### config.mk
export PLATFORM = asap7
export DESIGN_NAME = cache_arbiter_flat
export DESIGN_NICKNAME = d
export VERILOG_FILES = /design/src/rtl/cache_arbiter_pkg.sv /design/src/rtl/cache_arbiter_if.sv /design/src/rtl/cache_arbiter_select.sv /design/src/rtl/cache_arbiter.sv /design/src/flat_wrapper.sv
export SDC_FILE = /design/constraint.sdc
export NUM_CORES = 1
export LEC_CHECK = 0
export BUFFER_PORTS_ARGS = -buffer_cell BUFx2_ASAP7_75t_R
export CORE_AREA = 1 1 45.8 46
export CORNER = TC
export DETAILED_ROUTE_END_ITERATION = 12
export DIE_AREA = 0 0 46.8 47
export HOLD_SLACK_MARGIN = 15.0
export PLACE_DENSITY = 0.42
export SLEW_MARGIN = 20
export SYNTH_ARGS = -nofsm -noshare
export SYNTH_HDL_FRONTEND = slang
export SYNTH_HIERARCHICAL = 1
export SYNTH_MINIMUM_KEEP_SIZE = 0
export SYNTH_SLANG_ARGS = --single-unit
### constraint.sdc
# times in ps, capacitances in fF
create_clock -name clk -period 900 [get_ports clk]
set_input_delay 45 -clock clk [delete_from_list [all_inputs] [get_ports clk]]
set_output_delay 45 -clock clk [all_outputs]
set_load 3 [all_outputs]
### src/rtl/cache_arbiter_pkg.sv
// Shared types and widths for the I/D line-miss arbiter in front of the single pmem port.
// Transactions are whole cache lines. Only one is outstanding at a time.
package cache_arbiter_pkg;

  localparam int ADDR_W           = 32;
  localparam int LINE_W           = 256;
  localparam int STREAK_W         = 4;
  localparam int MAX_D_STREAK_DEF = 4;

  typedef enum logic [1:0] {
    IDLE    = 2'd0,
    SERVE_I = 2'd1,
    SERVE_D = 2'd2,
    RECOVER = 2'd3
  } arb_state_t;

  typedef enum logic {
    ARB_RD = 1'b0,
    ARB_WR = 1'b1
  } arb_op_t;

  function automatic logic [STREAK_W-1:0] streak_sat_inc(
    input logic [STREAK_W-1:0] cur,
    input logic [STREAK_W-1:0] max
  );
    return (cur >= max) ? max : cur + 1'b1;
  endfunction

endpackage

### src/rtl/cache_arbiter_if.sv
// Cache-side and memory-side line buses of the arbiter, bundled as one interface.
// The slave modport is the arbiter's view. The master modport is the caches' and memory's view.
interface cache_arbiter_if #(
  parameter int ADDR_W = 32,
  parameter int LINE_W = 256
);

  logic              i_read;
  logic [ADDR_W-1:0] i_address;
  logic [LINE_W-1:0] i_rdata;
  logic              i_resp;

  logic              d_read;
  logic              d_write;
  logic [ADDR_W-1:0] d_address;
  logic [LINE_W-1:0] d_wdata;
  logic [LINE_W-1:0] d_rdata;
  logic              d_resp;

  logic              pmem_read;
  logic              pmem_write;
  logic [ADDR_W-1:0] pmem_address;
  logic [LINE_W-1:0] pmem_wdata;
  logic [LINE_W-1:0] pmem_rdata;
  logic              pmem_resp;

  modport slave (
    input  i_read, i_address, d_read, d_write, d_address, d_wdata, pmem_rdata, pmem_resp,
    output i_rdata, i_resp, d_rdata, d_resp, pmem_read, pmem_write, pmem_address, pmem_wdata
  );

  modport master (
    output i_read, i_address, d_read, d_write, d_address, d_wdata, pmem_rdata, pmem_resp,
    input  i_rdata, i_resp, d_rdata, d_resp, pmem_read, pmem_write, pmem_address, pmem_wdata
  );

endinterface

### src/rtl/cache_arbiter_select.sv
// Combinational D-priority pick with the I starvation guard, plus the next streak value.
// Zero latency. Only the grant sampled while the arbiter is idle has any effect.
module cache_arbiter_select
  import cache_arbiter_pkg::*;
#(
  parameter int MAX_D_STREAK = 4
) (
  input  logic                i_read,
  input  logic                d_read,
  input  logic                d_write,
  input  logic [STREAK_W-1:0] streak,
  output logic                grant_i,
  output logic                grant_d,
  output arb_op_t             d_op,
  output logic [STREAK_W-1:0] streak_nxt
);

  localparam logic [STREAK_W-1:0] STREAK_MAX = STREAK_W'(MAX_D_STREAK);

  logic d_pend;
  logic force_i;

  assign d_pend  = d_read | d_write;
  assign force_i = i_read & d_pend & (streak == STREAK_MAX);
  assign grant_i = i_read & (~d_pend | force_i);
  assign grant_d = d_pend & ~grant_i;
  // A simultaneous read+write is illegal. If it happens, it resolves as a writeback.
  assign d_op    = d_write ? ARB_WR : ARB_RD;

  always_comb begin
    streak_nxt = streak;
    if (grant_i) begin
      streak_nxt = '0;
    end else if (grant_d) begin
      streak_nxt = i_read ? streak_sat_inc(streak, STREAK_MAX) : '0;
    end
  end

endmodule

### src/rtl/cache_arbiter.sv
// Shares one pmem port between I and D line misses. Grant at the edge after a request; one RECOVER cycle follows each response.
// Requests are levels held until resp. pmem_read/write hold until pmem_resp, and a stray pmem_resp is ignored.
module cache_arbiter #(
  parameter int ADDR_W       = cache_arbiter_pkg::ADDR_W,
  parameter int LINE_W       = cache_arbiter_pkg::LINE_W,
  parameter int MAX_D_STREAK = cache_arbiter_pkg::MAX_D_STREAK_DEF
) (
  input  logic            clk,
  input  logic            rst,
  cache_arbiter_if.slave  bus
);

  import cache_arbiter_pkg::*;

  arb_state_t          state_q, state_d;
  arb_op_t             op_q;
  logic [ADDR_W-1:0]   addr_q;
  logic [LINE_W-1:0]   wdata_q;
  logic [STREAK_W-1:0] streak_q;
  logic [STREAK_W-1:0] streak_nxt;
  logic                grant_i, grant_d;
  arb_op_t             d_op;
  logic                serving;

  cache_arbiter_select #(
    .MAX_D_STREAK (MAX_D_STREAK)
  ) u_select (
    .i_read     (bus.i_read),
    .d_read     (bus.d_read),
    .d_write    (bus.d_write),
    .streak     (streak_q),
    .grant_i    (grant_i),
    .grant_d    (grant_d),
    .d_op       (d_op),
    .streak_nxt (streak_nxt)
  );

  assign serving = (state_q == SERVE_I) || (state_q == SERVE_D);

  always_ff @(posedge clk or posedge rst) begin
    if (rst) begin
      state_q  <= IDLE;
      op_q     <= ARB_RD;
      addr_q   <= '0;
      wdata_q  <= '0;
      streak_q <= '0;
    end else begin
      state_q <= state_d;
      if (state_q == IDLE && (grant_i || grant_d)) begin
        streak_q <= streak_nxt;
        if (grant_i) begin
          addr_q  <= bus.i_address;
          op_q    <= ARB_RD;
          wdata_q <= '0;
        end else begin
          addr_q  <= bus.d_address;
          op_q    <= d_op;
          wdata_q <= bus.d_wdata;
        end
      end
    end
  end

  always_comb begin
    state_d        = state_q;
    bus.pmem_read  = 1'b0;
    bus.pmem_write = 1'b0;
    bus.i_resp     = 1'b0;
    bus.d_resp     = 1'b0;
    case (state_q)
      IDLE: begin
        if (grant_i) begin
          state_d = SERVE_I;
        end else if (grant_d) begin
          state_d = SERVE_D;
        end
      end
      SERVE_I, SERVE_D: begin
        bus.pmem_read  = (op_q == ARB_RD);
        bus.pmem_write = (op_q == ARB_WR);
        bus.i_resp     = (state_q == SERVE_I) && bus.pmem_resp;
        bus.d_resp     = (state_q == SERVE_D) && bus.pmem_resp;
        if (bus.pmem_resp) begin
          state_d = RECOVER;
        end
      end
      // One dead cycle lets the requester drop its level before IDLE samples it again.
      RECOVER: state_d = IDLE;
      default: state_d = IDLE;
    endcase
  end

  assign bus.pmem_address = addr_q;
  assign bus.pmem_wdata   = wdata_q;
  assign bus.i_rdata      = bus.pmem_rdata;
  assign bus.d_rdata      = bus.pmem_rdata;

  a_no_rd_and_wr_req: assert property (@(posedge clk) disable iff (rst)
    (state_q == IDLE) |-> !(bus.d_read && bus.d_write));

  a_pmem_excl: assert property (@(posedge clk) disable iff (rst)
    !(bus.pmem_read && bus.pmem_write));

  a_serving_req: assert property (@(posedge clk) disable iff (rst)
    serving |-> (bus.pmem_read ^ bus.pmem_write));

endmodule

### src/flat_wrapper.sv
// flat-port wrapper written by rule: the top's interface ports become plain ports
module cache_arbiter_flat import cache_arbiter_pkg::*;
#(
  parameter int ADDR_W       = cache_arbiter_pkg::ADDR_W,
  parameter int LINE_W       = cache_arbiter_pkg::LINE_W,
  parameter int MAX_D_STREAK = cache_arbiter_pkg::MAX_D_STREAK_DEF
)
  (clk, rst, bus_i_read, bus_i_address, bus_d_read, bus_d_write, bus_d_address, bus_d_wdata, bus_pmem_rdata, bus_pmem_resp, bus_i_rdata, bus_i_resp, bus_d_rdata, bus_d_resp, bus_pmem_read, bus_pmem_write, bus_pmem_address, bus_pmem_wdata);
  cache_arbiter_if #(.ADDR_W(ADDR_W), .LINE_W(LINE_W)) bus_i ();
  input  logic clk;
  input  logic rst;
  input wire logic [$bits(bus_i.i_read)-1:0] bus_i_read;
  input wire logic [$bits(bus_i.i_address)-1:0] bus_i_address;
  input wire logic [$bits(bus_i.d_read)-1:0] bus_d_read;
  input wire logic [$bits(bus_i.d_write)-1:0] bus_d_write;
  input wire logic [$bits(bus_i.d_address)-1:0] bus_d_address;
  input wire logic [$bits(bus_i.d_wdata)-1:0] bus_d_wdata;
  input wire logic [$bits(bus_i.pmem_rdata)-1:0] bus_pmem_rdata;
  input wire logic [$bits(bus_i.pmem_resp)-1:0] bus_pmem_resp;
  output wire logic [$bits(bus_i.i_rdata)-1:0] bus_i_rdata;
  output wire logic [$bits(bus_i.i_resp)-1:0] bus_i_resp;
  output wire logic [$bits(bus_i.d_rdata)-1:0] bus_d_rdata;
  output wire logic [$bits(bus_i.d_resp)-1:0] bus_d_resp;
  output wire logic [$bits(bus_i.pmem_read)-1:0] bus_pmem_read;
  output wire logic [$bits(bus_i.pmem_write)-1:0] bus_pmem_write;
  output wire logic [$bits(bus_i.pmem_address)-1:0] bus_pmem_address;
  output wire logic [$bits(bus_i.pmem_wdata)-1:0] bus_pmem_wdata;
  assign bus_i.i_read = bus_i_read;
  assign bus_i.i_address = bus_i_address;
  assign bus_i.d_read = bus_d_read;
  assign bus_i.d_write = bus_d_write;
  assign bus_i.d_address = bus_d_address;
  assign bus_i.d_wdata = bus_d_wdata;
  assign bus_i.pmem_rdata = bus_pmem_rdata;
  assign bus_i.pmem_resp = bus_pmem_resp;
  assign bus_i_rdata = bus_i.i_rdata;
  assign bus_i_resp = bus_i.i_resp;
  assign bus_d_rdata = bus_i.d_rdata;
  assign bus_d_resp = bus_i.d_resp;
  assign bus_pmem_read = bus_i.pmem_read;
  assign bus_pmem_write = bus_i.pmem_write;
  assign bus_pmem_address = bus_i.pmem_address;
  assign bus_pmem_wdata = bus_i.pmem_wdata;
  cache_arbiter #(.ADDR_W(ADDR_W), .LINE_W(LINE_W), .MAX_D_STREAK(MAX_D_STREAK)) u_core (.clk(clk), .rst(rst), .bus(bus_i));
endmodule
Yosys cells after proc, flatten, opt, wreduce, memory -nomap -nowiden
Index checks and enable logic that the tools add are counted.
Word-level totals
  flip-flop bits (word level): 295
  bits in latches: 0
  bits in writable memories: 0
  bits in read-only memories: 0
  input bits: 582
  output and inout bits: 804
  memories kept: 0
Operators by class
  add/sub/neg operators: 1
  $mul: 0
  div/mod/pow operators: 0
  magnitude comparators: 1
  equal/unequal tests: 6
  shift operators: 0
  mux-type cells: 16
  bitwise operators: 9
  reductions and logical operators: 9
Operator list (count)
  256-bit 2-to-1 mux: 1
  32-bit 2-to-1 mux: 1
  4-bit 2-to-1 mux: 4
  1-bit 2-to-1 mux: 6
  2-bit 2-to-1 mux: 3
  2-bit case mux with 3 select lines: 1
  4-bit by 1-bit adder with 4-bit output (second input constant): 1
  1-bit bitwise AND: 4
  2-bit == test (second input constant): 2
  4-bit by 3-bit == test with 1-bit output (second input constant): 1
  4-bit by 3-bit greater-or-equal comparator with 1-bit output (second input constant): 1
  2-bit AND reduction: 2
  1-bit logical AND: 3
  3-bit by 1-bit != test with 1-bit output (second input constant): 1
  1-bit NOT: 3
  2-bit by 1-bit == test with 1-bit output (second input constant): 1
  2-bit zero test: 1
  2-bit != test (second input constant): 1
  1-bit OR: 2
  2-bit nonzero test: 1
  2-bit OR reduction: 1
  1-bit logical OR: 1

Longest topological paths before layout
Gate-level depths: netlist (run 1).
  word-level depth: 10
  mapped depth: 9
  depth with buffers taken out: 7

By module
The synthesis (run 1) kept the hierarchy.
By module, submodules not included
  cache_arbiter: times used 1, cells each 1868, area each 228.906 µm²
  cache_arbiter_select: times used 1, cells each 21, area each 2.027 µm²

Worst setup path before layout (run 1)
Ideal clock, no wire load.
  path type: register to register
  from: register u_core.streak_q[2]
  to: register u_core.addr_q[0] (netlist: u_core/bus.pmem_address[0])
  data arrival time: 287.1 ps
  path slack: 587.1 ps
  stages on the path, launching flop included: 10
  path buffers: 2
  clock period less this slack: 312.9 ps
  cells stage by stage: DFFASRHQNx1 > INVx1 > INVx1 > OR4x1 > AOI21x1 > BUFx2 > BUFx2 > NAND2x1 > OA211x2 > AOI21x1
Between the ends
  cells in the longest elaborated chain, start to end: 8
RTL lines
  start: declaration: line cache_arbiter.sv:19  | logic [STREAK_W-1:0] streak_q;
  start signal: assignment: line cache_arbiter.sv:50  | streak_q <= streak_nxt;
  4-bit by 3-bit == test with 1-bit output (*): line cache_arbiter_select.sv:24  | assign force_i = i_read & d_pend & (streak == STREAK_MAX);
  1-bit bitwise AND (*): line cache_arbiter_select.sv:24
  1-bit OR (*): line cache_arbiter_select.sv:25  | assign grant_i = i_read & (~d_pend | force_i);
  1-bit bitwise AND (*): line cache_arbiter_select.sv:25
  net u_core.grant_i: line cache_arbiter.sv:21  | logic grant_i, grant_d;
  1-bit NOT: line cache_arbiter_select.sv:26  | assign grant_d = d_pend & ~grant_i;
  1-bit bitwise AND: line cache_arbiter_select.sv:26
  1-bit logical OR: line cache_arbiter.sv:49  | if (state_q == IDLE && (grant_i || grant_d)) begin
  1-bit logical AND: line cache_arbiter.sv:49
  end signal: assignment: line cache_arbiter.sv:52  | addr_q <= bus.i_address;
  end signal: assignment: line cache_arbiter.sv:56  | addr_q <= bus.d_address;
  end: declaration: line cache_arbiter.sv:17  | logic [ADDR_W-1:0] addr_q;
The timed path passes the listed nets; every way through them passes the cells marked *.
A chain may end at the register's enable or synchronous reset.

Worst setup path in the final report (run 1)
  from: register u_core.streak_q[2]
  to: register u_core.addr_q[21] (netlist: u_core/bus.pmem_address[21])
The elaborated chain is that of the path after synthesis.

==> reports/qor.yml, run 1 <==
status:
  status: "completed"
synthesis:
  synth_async_sr_flop_share_pct: 100
  synth_cell_type_count: 24
  synth.yosys.seq_area_share_pct: 48.4
  synthCells: 1889
  synth-compound-area-share_pct: 13.7
  yosys_synthesis_warning_count: 34
  post_synth_main_area_contributors: "DFFASRHQNx1, BUFx2, AO21x1"
  synth_flop_cell: "DFFASRHQNx1"
  largest_family_of_logic_cells_by_synthesized_area: "buffers and inverters"
  post_synth_instance_area_um2: 231
  synth.largest_area_cell: "DFFASRHQNx1"
  flip_flop_and_latch_count_after_synthesis: 295
  simple_gate_portion_of_the_synthesized_area_pct: 11.7
  synthDominantCellAreaShare_pct: 48.4
  postSynthAreaPerCell_um2: 0.122
  post_synth_xor_area_fraction_pct: 0.145
  yosys.area_share.adder_pct: 0
clock_tree:
  cts-buffers-inserted: 23
  clk_latency_ps: 92
  clk_path_buf_depth: 3
  tritoncts: "built"
  cts_sinks: 295
  cts_root_buffer: "BUFx16f"
  path_clk_slew_ps: 16
  cts_resized: 0
  cts-htree-levels: 1
cells_and_area:
  layout.cells.most_common_list: "BUFx2, INVx1, DFFASRHQNx1, TIEHIx1, AO21x1"
  synthToLayoutAreaGrowth_pct: 42.4
  final_design_area_no_fill_um2: 329
  drive_gt1_share_pct: 49.9
  num_antenna_cells: 0
  layout_commonest_cell: "BUFx2"
  final_util_pct: 16.4
  final_nets: 3595
power:
  cellPowerDensity_nw_per_um2: 7180
  leakage_nw: 244
  total_power_w: 0.00236
  part_of_the_total_power_dissipated_in_sequential_elements_pct: 29.7
  netSwitchingFraction_pct: 39.1
  share_comb_of_total_power_pct: 51.1
  clkPwrFrac_pct: 19.2
  p_switching_w: 0.000924
  irDropWorstVdd_uv: 1570
  p_int_w: 0.00144
run:
  cap_viol_max_count: 0
setup_path:
  startpoint: "u_core/streak_q[2]"
  cpLargestDelayFamily: "buffers and inverters"
  end_kind: "register"
  worstPathArrival_ps: 624
  critical_path_required_ps: 965
  critPathSlowestCell: "AOI21x1"
  timing_worst_setup_path_type: "register to register"
  crit_path_start_kind: "register"
  critical_path_peak_fanout: 76
  slowest_delay_ps: 76
  worstReg2RegStart: "u_core/streak_q[2]"
  critical_path_buf_inv_count: 5
  critical_path_cell_sequence: "INVx1 -> INVx1 -> OR4x1 -> AOI21x1 -> OAI21x1 -> BUFx10 -> BUFx24 -> AOI21x1 -> BUFx2"
placement:
  portBuffers: 617
  hpwl_um: 9460
  globalplace.congestion: 0.544
  placement.cell_area_um2: 258
die:
  initial_util_pct: 11.5
  die_h_um: 47
  fp.dieW_um: 46.8
  core-area_um2: 2010
  io_pins: 1386
  die-area_um2: 2200
  row_count: 166
timing:
  worst_slew_margin_rel_pct: 25.0
  unrepaired_setup_endpoints_after_global_routing: "false"
  max_slew.worst_pin.slew_ps: 240
  min_period_ps: 559
  final_max_slew_viol_count: 0
  whs_ps: 18.5
  final-hold-violation-count: 0
  timing.final.crit_share_pct: 62.1
  fmax_mhz: 1790
  totalNegativeSetupSlack_ps: 0
  setup_viol_count_final: 0
  fin_worst_skew_ps: 15.8
drt:
  drt_wl_total_um: 11900
  m4_length_um: 2090
  dr_total_vias: 20600
  drtAntennaViolNets: 0
  drt_first_iter_violations: 380
  drc: 0
  routed_len_inst_um: 3.45
  vias_per_cell: 5.99
  m3WireLength_um: 4290
  drt-m2-wl_um: 3990
  detailedRoute.firstPassIterationCount: 4
global_routing:
  vias_in_the_first_global_route: 18200
  grt_pass1_wl_um: 15300
  total_gr_overflow: 0
  grt_start_max_net_pins: 140
  globalRouteTotalUtil_pct: 6.22
hold_path:
  hold_start: "bus_d_wdata[4]"
  hold_path_class: "input port to register"
metal layers:
| metal | track usage [%] | vias to the layer above | share of wire (%) |
|---|---|---|---|
| M6 | 1.71 | 14 | 2.8 |
| M7 | 0.0627 | - | 0.13 |
| M3 | 9.14 | 1325 | 36 |
| M5 | 4.23 | 411 | 9.8 |
| M1 | - | 7325 | - |
| M4 | 6.19 | 818 | 18 |
| M2 | 11.0 | 10700 | 34 |
power groups by stage:
stage / registers [W] / clock network, W / logic (W)
6_report: 0.000701 / 0.000454 / 0.00121
5_1_grt: 0.000709 / 0.000479 / 0.00130
4_1_cts: 0.000701 / 0.000467 / 0.00121
3_5_place_dp: 0.000708 / 0 / 0.00111
3_3_place_gp: 0.000709 / 0 / 0.00110
2_1_floorplan: 0.000707 / 0 / 0.000795
cell usage after synthesis (4+ instances only):
library cell,n
OR2x2,4
AO21x1,260
OA211x2,34
BUFx6f,4
AOI21x1,35
AND3x1,259
BUFx3,26
INVx1,333
NAND2x1,34
BUFx2,582
OA21x2,5
DFFASRHQNx1,295
worst paths after layout:
path,end,slack (ps),cells after the start
min,u_core/bus.pmem_wdata[4],19,4
min in group asynchronous,u_core/bus.pmem_wdata[252],34,5
max reg2reg,u_core/bus.pmem_address[21],341,9
min reg2reg,u_core/bus.pmem_address[13],61,1
max,u_core/bus.pmem_address[21],341,9
max in group asynchronous,u_core/bus.pmem_wdata[132],718,6
worst reg2reg max path, stage delays in order (launching register included):
cell and delay, ps:
DFFASRHQNx1 56, INVx1 21, INVx1 21, OR4x1 38, AOI21x1 76, OAI21x1 60
BUFx10 49, BUFx24 92, AOI21x1 95, BUFx2 25
through the flow:
stage | cells | setup WS [ps]
2_1_floorplan | 2183 | 38.3
3_3_place_gp | 2617 | 384
3_5_place_dp | 2618 | 392
4_1_cts | 3190 | 355
5_1_grt | 3444 | 313
6_report | 3444 | 341
registers in the layout (all words and copies together), names as in the netlist:
signal	cells
u_core/bus.pmem_address	32
u_core/streak_q	4
u_core/state_q	2
u_core/bus.pmem_wdata	256
u_core/op_q	1
timing repair:
action / 4_1_cts / 5_1_grt
setup endpoints to repair: 0 / 0
hold buffers: 532 / 251
setup buffers: 0 / 0
hold endpoints to repair: 332 / 133
layout make-up:
cell class / instances / area [um^2]
Clock inverter: 9 / 1.59
Inverter: 333 / 14.7
Tie cell: 295 / 12.9
Fill cell: 8450 / 1680
Multi-Input combinational cell: 647 / 59.1
Clock buffer: 31 / 11.0
Timing Repair Buffer: 1418 / 106
Sequential cell: 295 / 112
Tap cell: 416 / 12.1
cells by family after synthesis:
group,count (synthesis)
compound gates,337
xor+xnor,2
buf+inv,946
flops,295
other cells,1
simple gates,308
Note: power is estimated with default switching activity, not from simulation.
==> run 2: changes to the inputs <==
--- a/config.mk
+++ b/config.mk
@@ -11,7 +11,7 @@
 export DETAILED_ROUTE_END_ITERATION = 12
 export DIE_AREA = 0 0 46.8 47
 export HOLD_SLACK_MARGIN = 15.0
-export PLACE_DENSITY = 0.42
+export PLACE_DENSITY = 0.43
 export SLEW_MARGIN = 20
 export SYNTH_ARGS = -nofsm -noshare
 export SYNTH_HDL_FRONTEND = slang
==> constraint.sdc (replaced) <==
# times in ps, capacitances in fF
create_clock -name clk -period 510 [get_ports clk]
set_input_delay 25.5 -clock clk [delete_from_list [all_inputs] [get_ports clk]]
set_output_delay 25.5 -clock clk [all_outputs]
set_load 3 [all_outputs]
==> reports/qor.yml, run 2 (synthesized netlist as in run 1, its figures left out) <==
timing:
  worst_slew_margin_rel_pct: 24.4
  min_period_ps: 483
  timing.final.crit_share_pct: 94.7
  max_slew.worst_pin.slew_ps: 242
  final-hold-violation-count: 0
  fmax_mhz: 2070
  fin_worst_skew_ps: 10.1
  setup_viol_count_final: 0
  whs_ps: 19.6
  final_max_slew_viol_count: 0
hold_path:
  hold_path_class: "input port to register"
  holdPathStages: 5
setup_path:
  critical_path_cell_sequence: "INVx1 -> INVx1 -> OR4x1 -> AOI21x1 -> BUFx8 -> INVx4 -> BUFx10 -> BUFx24 -> AND3x1 -> BUFx2 -> AO21x1 -> BUFx2"
  critPathSlowestCell: "DFFASRHQNx1"
  worstPathArrival_ps: 558
  crit_path_start_kind: "register"
  r2r_setup_slack_ps: 27
  worstReg2RegEnd: "u_core/bus.pmem_wdata[29]"
  end_kind: "register"
  critical_path_required_ps: 585
  critical_path_peak_fanout: 66
  startpoint: "u_core/streak_q[2]"
  timing.critical_path.to: "u_core/bus.pmem_wdata[29]"
  reg2regPathDepth: 12
  worstReg2RegStart: "u_core/streak_q[2]"
  timing_worst_setup_path_type: "register to register"
  slowest_delay_ps: 56
cells_and_area:
  final_nets: 3906
  largest_register_ff_count: 256
  drive_gt1_share_pct: 54.5
  num_antenna_cells: 0
  synthToLayoutAreaGrowth_pct: 51.4
  layout.filler_cells: 8503
  layout.cells.most_common_list: "BUFx2, INVx1, DFFASRHQNx1, TIEHIx1, AO21x1"
  layout_commonest_cell: "BUFx2"
power:
  leakage_nw: 271
  irDropWorstVdd_uv: 2900
  total_power_w: 0.00432
  cellPowerDensity_nw_per_um2: 12300
run:
  cap_viol_max_count: 0
global_routing:
  vias_in_the_first_global_route: 18200
  globalRouteTotalUtil_pct: 5.97
  grt_start_max_net_pins: 96
  grt_pass1_wl_um: 14900
  total_gr_overflow: 0
drt:
  vias_per_cell: 5.96
  drt_first_iter_violations: 430
  drt_wl_total_um: 11600
  drc: 0
  routed_len_inst_um: 3.10
  detailedRoute.firstPassIterationCount: 5
  dr_total_vias: 22400
  drtAntennaViolNets: 0
placement:
  globalplace.congestion: 0.563
  portBuffers: 617
  hpwl_um: 9220
die:
  die-area_um2: 2200
  initial_util_pct: 11.5
  io_pins: 1386
  core-area_um2: 2010
  die_h_um: 47
  fp.dieW_um: 46.8
  row_count: 166
clock_tree:
  clk_latency_ps: 86
  postCtsSetupBuffers: 0
  cts-htree-levels: 1
  cts_sinks: 295
  cts-buffers-inserted: 21
  clk_path_buf_depth: 3
  path_clk_slew_ps: 16
  tritoncts: "built"
  cts_root_buffer: "BUFx16f"
status:
  status: "completed"
-- run 2: metrics by stage --
stage / utilization [%] / area, um^2 / setup slack (ps) / setup TNS, ps / instances
6_report: 17.4 / 350 / 27.1 / 0 / 3753
4_1_cts: 15.4 / 309 / 52.5 / 0 / 3207
3_5_place_dp: 12.9 / 259 / 96.8 / 0 / 2634
2_1_floorplan: - / 244 / 84.2 / 0 / 2183
5_1_grt: 17.4 / 350 / -1.27 / -1.27 / 3753
3_3_place_gp: 12.9 / 259 / 105 / 0 / 2634
-- run 2: worst min-delay path by stage --
stage                           from                     endpoint  slack, ps
floorplan              bus_pmem_resp            u_core/state_q[1]         32
global placement                 rst  u_core/bus.pmem_address[14]         39
detailed placement               rst  u_core/bus.pmem_address[17]         41
CTS                 bus_d_address[6]   u_core/bus.pmem_address[6]        -44
global route        bus_d_wdata[236]   u_core/bus.pmem_wdata[236]         15
finish                bus_d_wdata[4]     u_core/bus.pmem_wdata[4]         20
-- run 2: layout make-up --
class	instances	area (um^2)	area share [%]
timing repair buffer	1731	128	36.6
sequential	295	112	32.0
multi-input combinational	647	59.1	16.9
inverter	333	14.7	4.21
tie	295	12.9	3.69
tap	416	12.1	3.47
clock buffer	26	9.83	2.81
clock inverter	10	1.18	0.338
-- run 2: metal layers --
layer,share of wire [%],up-vias,wire length (um),track usage (%)
M6,2.5,28,289,1.56
M5,8.8,369,1020,4.13
M3,38,1550,4370,8.62
M7,0.13,-,15,0.0627
M4,16,860,1810,4.71
M2,35,11600,4130,11.8
M1,-,7945,-,-
-- run 2: what timing repair did --
action | CTS | global route
endpoints found under the hold margin | 511 | 178
setup endpoints to repair | 0 | 6
resized for setup | 0 | 1
hold buffers | 537 | 545
-- run 2: report_power, final --
part / internal, W / switching, W
sequential: 0.00112 / 0.000114
clock: 0.000444 / 0.000295
combinational: 0.00109 / 0.00125
total: 0.00266 / 0.00165
-- run 2: critical path, delay by kind of cell (launching register included) --
| kind | cells | cell delay, ps |
|---|---|---|
| buffers and inverters | 8 | 238 |
| and+or+nand+nor | 2 | 77 |
| DFF | 1 | 56 |
| AOI/OAI and AO/OA | 2 | 38 |
==> run 3: changes to the inputs <==
--- a/config.mk
+++ b/config.mk
@@ -6,15 +6,13 @@
 export NUM_CORES = 1
 export LEC_CHECK = 0
 export BUFFER_PORTS_ARGS = -buffer_cell BUFx2_ASAP7_75t_R
-export CORE_AREA = 1 1 45.8 46
+export CORE_AREA = 1 1 46.3 46.5
 export CORNER = TC
 export DETAILED_ROUTE_END_ITERATION = 12
-export DIE_AREA = 0 0 46.8 47
+export DIE_AREA = 0 0 47.3 47.5
 export HOLD_SLACK_MARGIN = 15.0
-export PLACE_DENSITY = 0.43
+export PLACE_DENSITY = 0.42
 export SLEW_MARGIN = 20
 export SYNTH_ARGS = -nofsm -noshare
 export SYNTH_HDL_FRONTEND = slang
-export SYNTH_HIERARCHICAL = 1
-export SYNTH_MINIMUM_KEEP_SIZE = 0
 export SYNTH_SLANG_ARGS = --single-unit
==> reports/qor.yml, run 3 <==
hold_path:
  hold_start: "bus_d_wdata[23]"
  holdPathStages: 5
  hold-path-endpoint: "u_core.bus.pmem_wdata[23]"
  hold_path_class: "input port to register"
cells_and_area:
  drive_gt1_share_pct: 68.4
  synthToLayoutAreaGrowth_pct: 53.0
  num_antenna_cells: 0
  final_design_area_no_fill_um2: 341
  layout_commonest_cell: "BUFx2"
  layout.cells.most_common_list: "BUFx2, INVx1, DFFASRHQNx1, TIEHIx1, AO22x2"
  final_nets: 3610
  largest_register_ff_count: 256
power:
  p_switching_w: 0.00168
  p_int_w: 0.00282
  share_comb_of_total_power_pct: 56.2
  leakage_nw: 239
  netSwitchingFraction_pct: 37.2
  irDropWorstVdd_uv: 3200
  cellPowerDensity_nw_per_um2: 13200
  part_of_the_total_power_dissipated_in_sequential_elements_pct: 27.5
  clkPwrFrac_pct: 16.3
run:
  cap_viol_max_count: 0
die:
  die_h_um: 47.5
  io_pins: 1386
  initial_util_pct: 10.8
  core-area_um2: 2050
  fp.dieW_um: 47.3
  die-area_um2: 2250
  row_count: 168
synthesis:
  yosys_synthesis_warning_count: 1
  synth.largest_area_cell: "DFFASRHQNx1"
  synthCells: 1594
  synth_flop_cell: "DFFASRHQNx1"
  synth_cell_type_count: 22
  synth_async_sr_flop_share_pct: 100
  post_synth_main_area_contributors: "DFFASRHQNx1, BUFx2, AO22x2"
  synthDominantCellAreaShare_pct: 50.1
  postSynthAreaPerCell_um2: 0.140
  post_synth_instance_area_um2: 223
  synthTopCellsByCount: "BUFx2, INVx1, DFFASRHQNx1, AO22x2"
  synth.yosys.seq_area_share_pct: 50.1
  post-synth-top-count-cell: "BUFx2"
  flip_flop_and_latch_count_after_synthesis: 294
setup_path:
  worstReg2RegEnd: "u_core.bus.pmem_wdata[38]"
  worstReg2RegStart: "u_core.state_q[0]"
  end_kind: "register"
  startpoint: "u_core.state_q[0]"
  timing_worst_setup_path_type: "register to register"
  crit_path_start_kind: "register"
  r2r_setup_slack_ps: 127
  critical_path_required_ps: 574
  reg2regPathDepth: 7
  worstPathArrival_ps: 447
  critical_path_peak_fanout: 56
clock_tree:
  tritoncts: "built"
  cts_root_buffer: "BUFx16f"
  postCtsSetupBuffers: 0
  cts-htree-levels: 1
  cts_sinks: 294
  cts-buffers-inserted: 20
  clk_path_buf_depth: 3
  clk_latency_ps: 83
  path_clk_slew_ps: 17
drt:
  drt_first_iter_violations: 375
  m3WireLength_um: 4620
  drt_wl_total_um: 11800
  drt-m2-wl_um: 3630
  drc: 0
  routed_len_inst_um: 3.42
  detailedRoute.firstPassIterationCount: 4
  drtAntennaViolNets: 0
  vias_per_cell: 6.01
  dr_total_vias: 20800
  m4_length_um: 2470
timing:
  fin_worst_skew_ps: 6.57
  final-hold-violation-count: 0
  final_max_slew_viol_count: 0
  setup_viol_count_final: 0
  min_period_ps: 383
  unrepaired_setup_endpoints_after_global_routing: "false"
  timing.final.crit_share_pct: 75.1
  totalNegativeSetupSlack_ps: 0
  max_slew.worst_pin.slew_ps: 237
  worst_slew_margin_rel_pct: 26.0
  fmax_mhz: 2610
global_routing:
  gr-usage-m3_pct: 9.62
  grt_use_m2_pct: 9.82
  grt_pass1_wl_um: 14600
  grtUsagem4_pct: 6.97
  globalRouteTotalUtil_pct: 5.85
  total_gr_overflow: 0
  vias_in_the_first_global_route: 16400
  grt_start_max_net_pins: 80
  top_usage_layer: "M2"
placement:
  hpwl_um: 9490
  portBuffers: 617
  globalplace.congestion: 0.586
  placement.cell_area_um2: 251
status:
  status: "completed"
run 3: stage by stage:
step                      std cells  utilization, %  worst slack (ps)  power [W]  hold slack (ps)
final                          3463            16.6               127    0.00450             11.2
after global routing           3463            16.6               107    0.00470             5.98
after CTS                      2884            14.5               125    0.00428            -49.5
after detailed placement       2365            12.2               146    0.00326             48.7
after global placement         2363            12.2               148    0.00326             48.5
after floorplan                1887               -              85.6    0.00271             31.9
run 3: layout make-up:
type,instances,area [um^2]
clock buffer,28,9.78
clock inverter,8,1.62
fill,8425,1710
inverter,298,13.1
multi-input combinational,413,53.4
sequential,294,111
tap,421,12.3
tie,294,12.9
timing repair buffer,1707,126
run 3: critical path, cell delays in order (launching register included):
cell and delay (ps):
DFFASRHQNx1 67, AND2x2 31, AND2x4 48, OA21x2 53
BUFx10 42, BUFx3 47, AO22x2 29, BUFx2 18
run 3: repair_timing:
item	4_1_cts	5_1_grt
hold buffers	483	578
gates resized for setup	0	0
endpoints found under the hold margin	361	360
run 3: cells by family (layout without fill, tap and decap cells):
| kind of cell | after synthesis | after routing | synth area share [%] |
|---|---|---|---|
| simple gates | 47 | 47 | 1.88 |
| compound gates | 366 | 366 | 22.1 |
| buf+inv | 886 | 2041 | 25.9 |
| flops | 294 | 294 | 50.1 |
| other cells | 1 | 294 | 0.0197 |
run 3: how the worst max path moves through the flow:
stage	to	slack [ps]	cells past startpoint
global placement	u_core.bus.pmem_wdata[29]	148	6
detailed placement	u_core.bus.pmem_wdata[29]	146	6
floorplan	u_core.bus.pmem_address[0]	86	1
global route	u_core.bus.pmem_wdata[38]	107	7
finish	u_core.bus.pmem_wdata[38]	127	7
CTS	u_core.bus.pmem_wdata[29]	125	7
run 3: power by group through the flow:
stage	combinational [W]	clock, W	sequential [W]
finish	0.00253	0.000734	0.00124
global route	0.00268	0.000766	0.00125
CTS	0.00230	0.000743	0.00124
detailed placement	0.00201	0	0.00125
global placement	0.00201	0	0.00125
floorplan	0.00147	0	0.00124
run 3: routing by layer:
layer	vias to the layer above	part of all wire, %
M7	-	0.017
M6	18	2.5
M5	434	6.9
M4	743	21
M3	1494	39
M2	11000	31
M1	7150	-
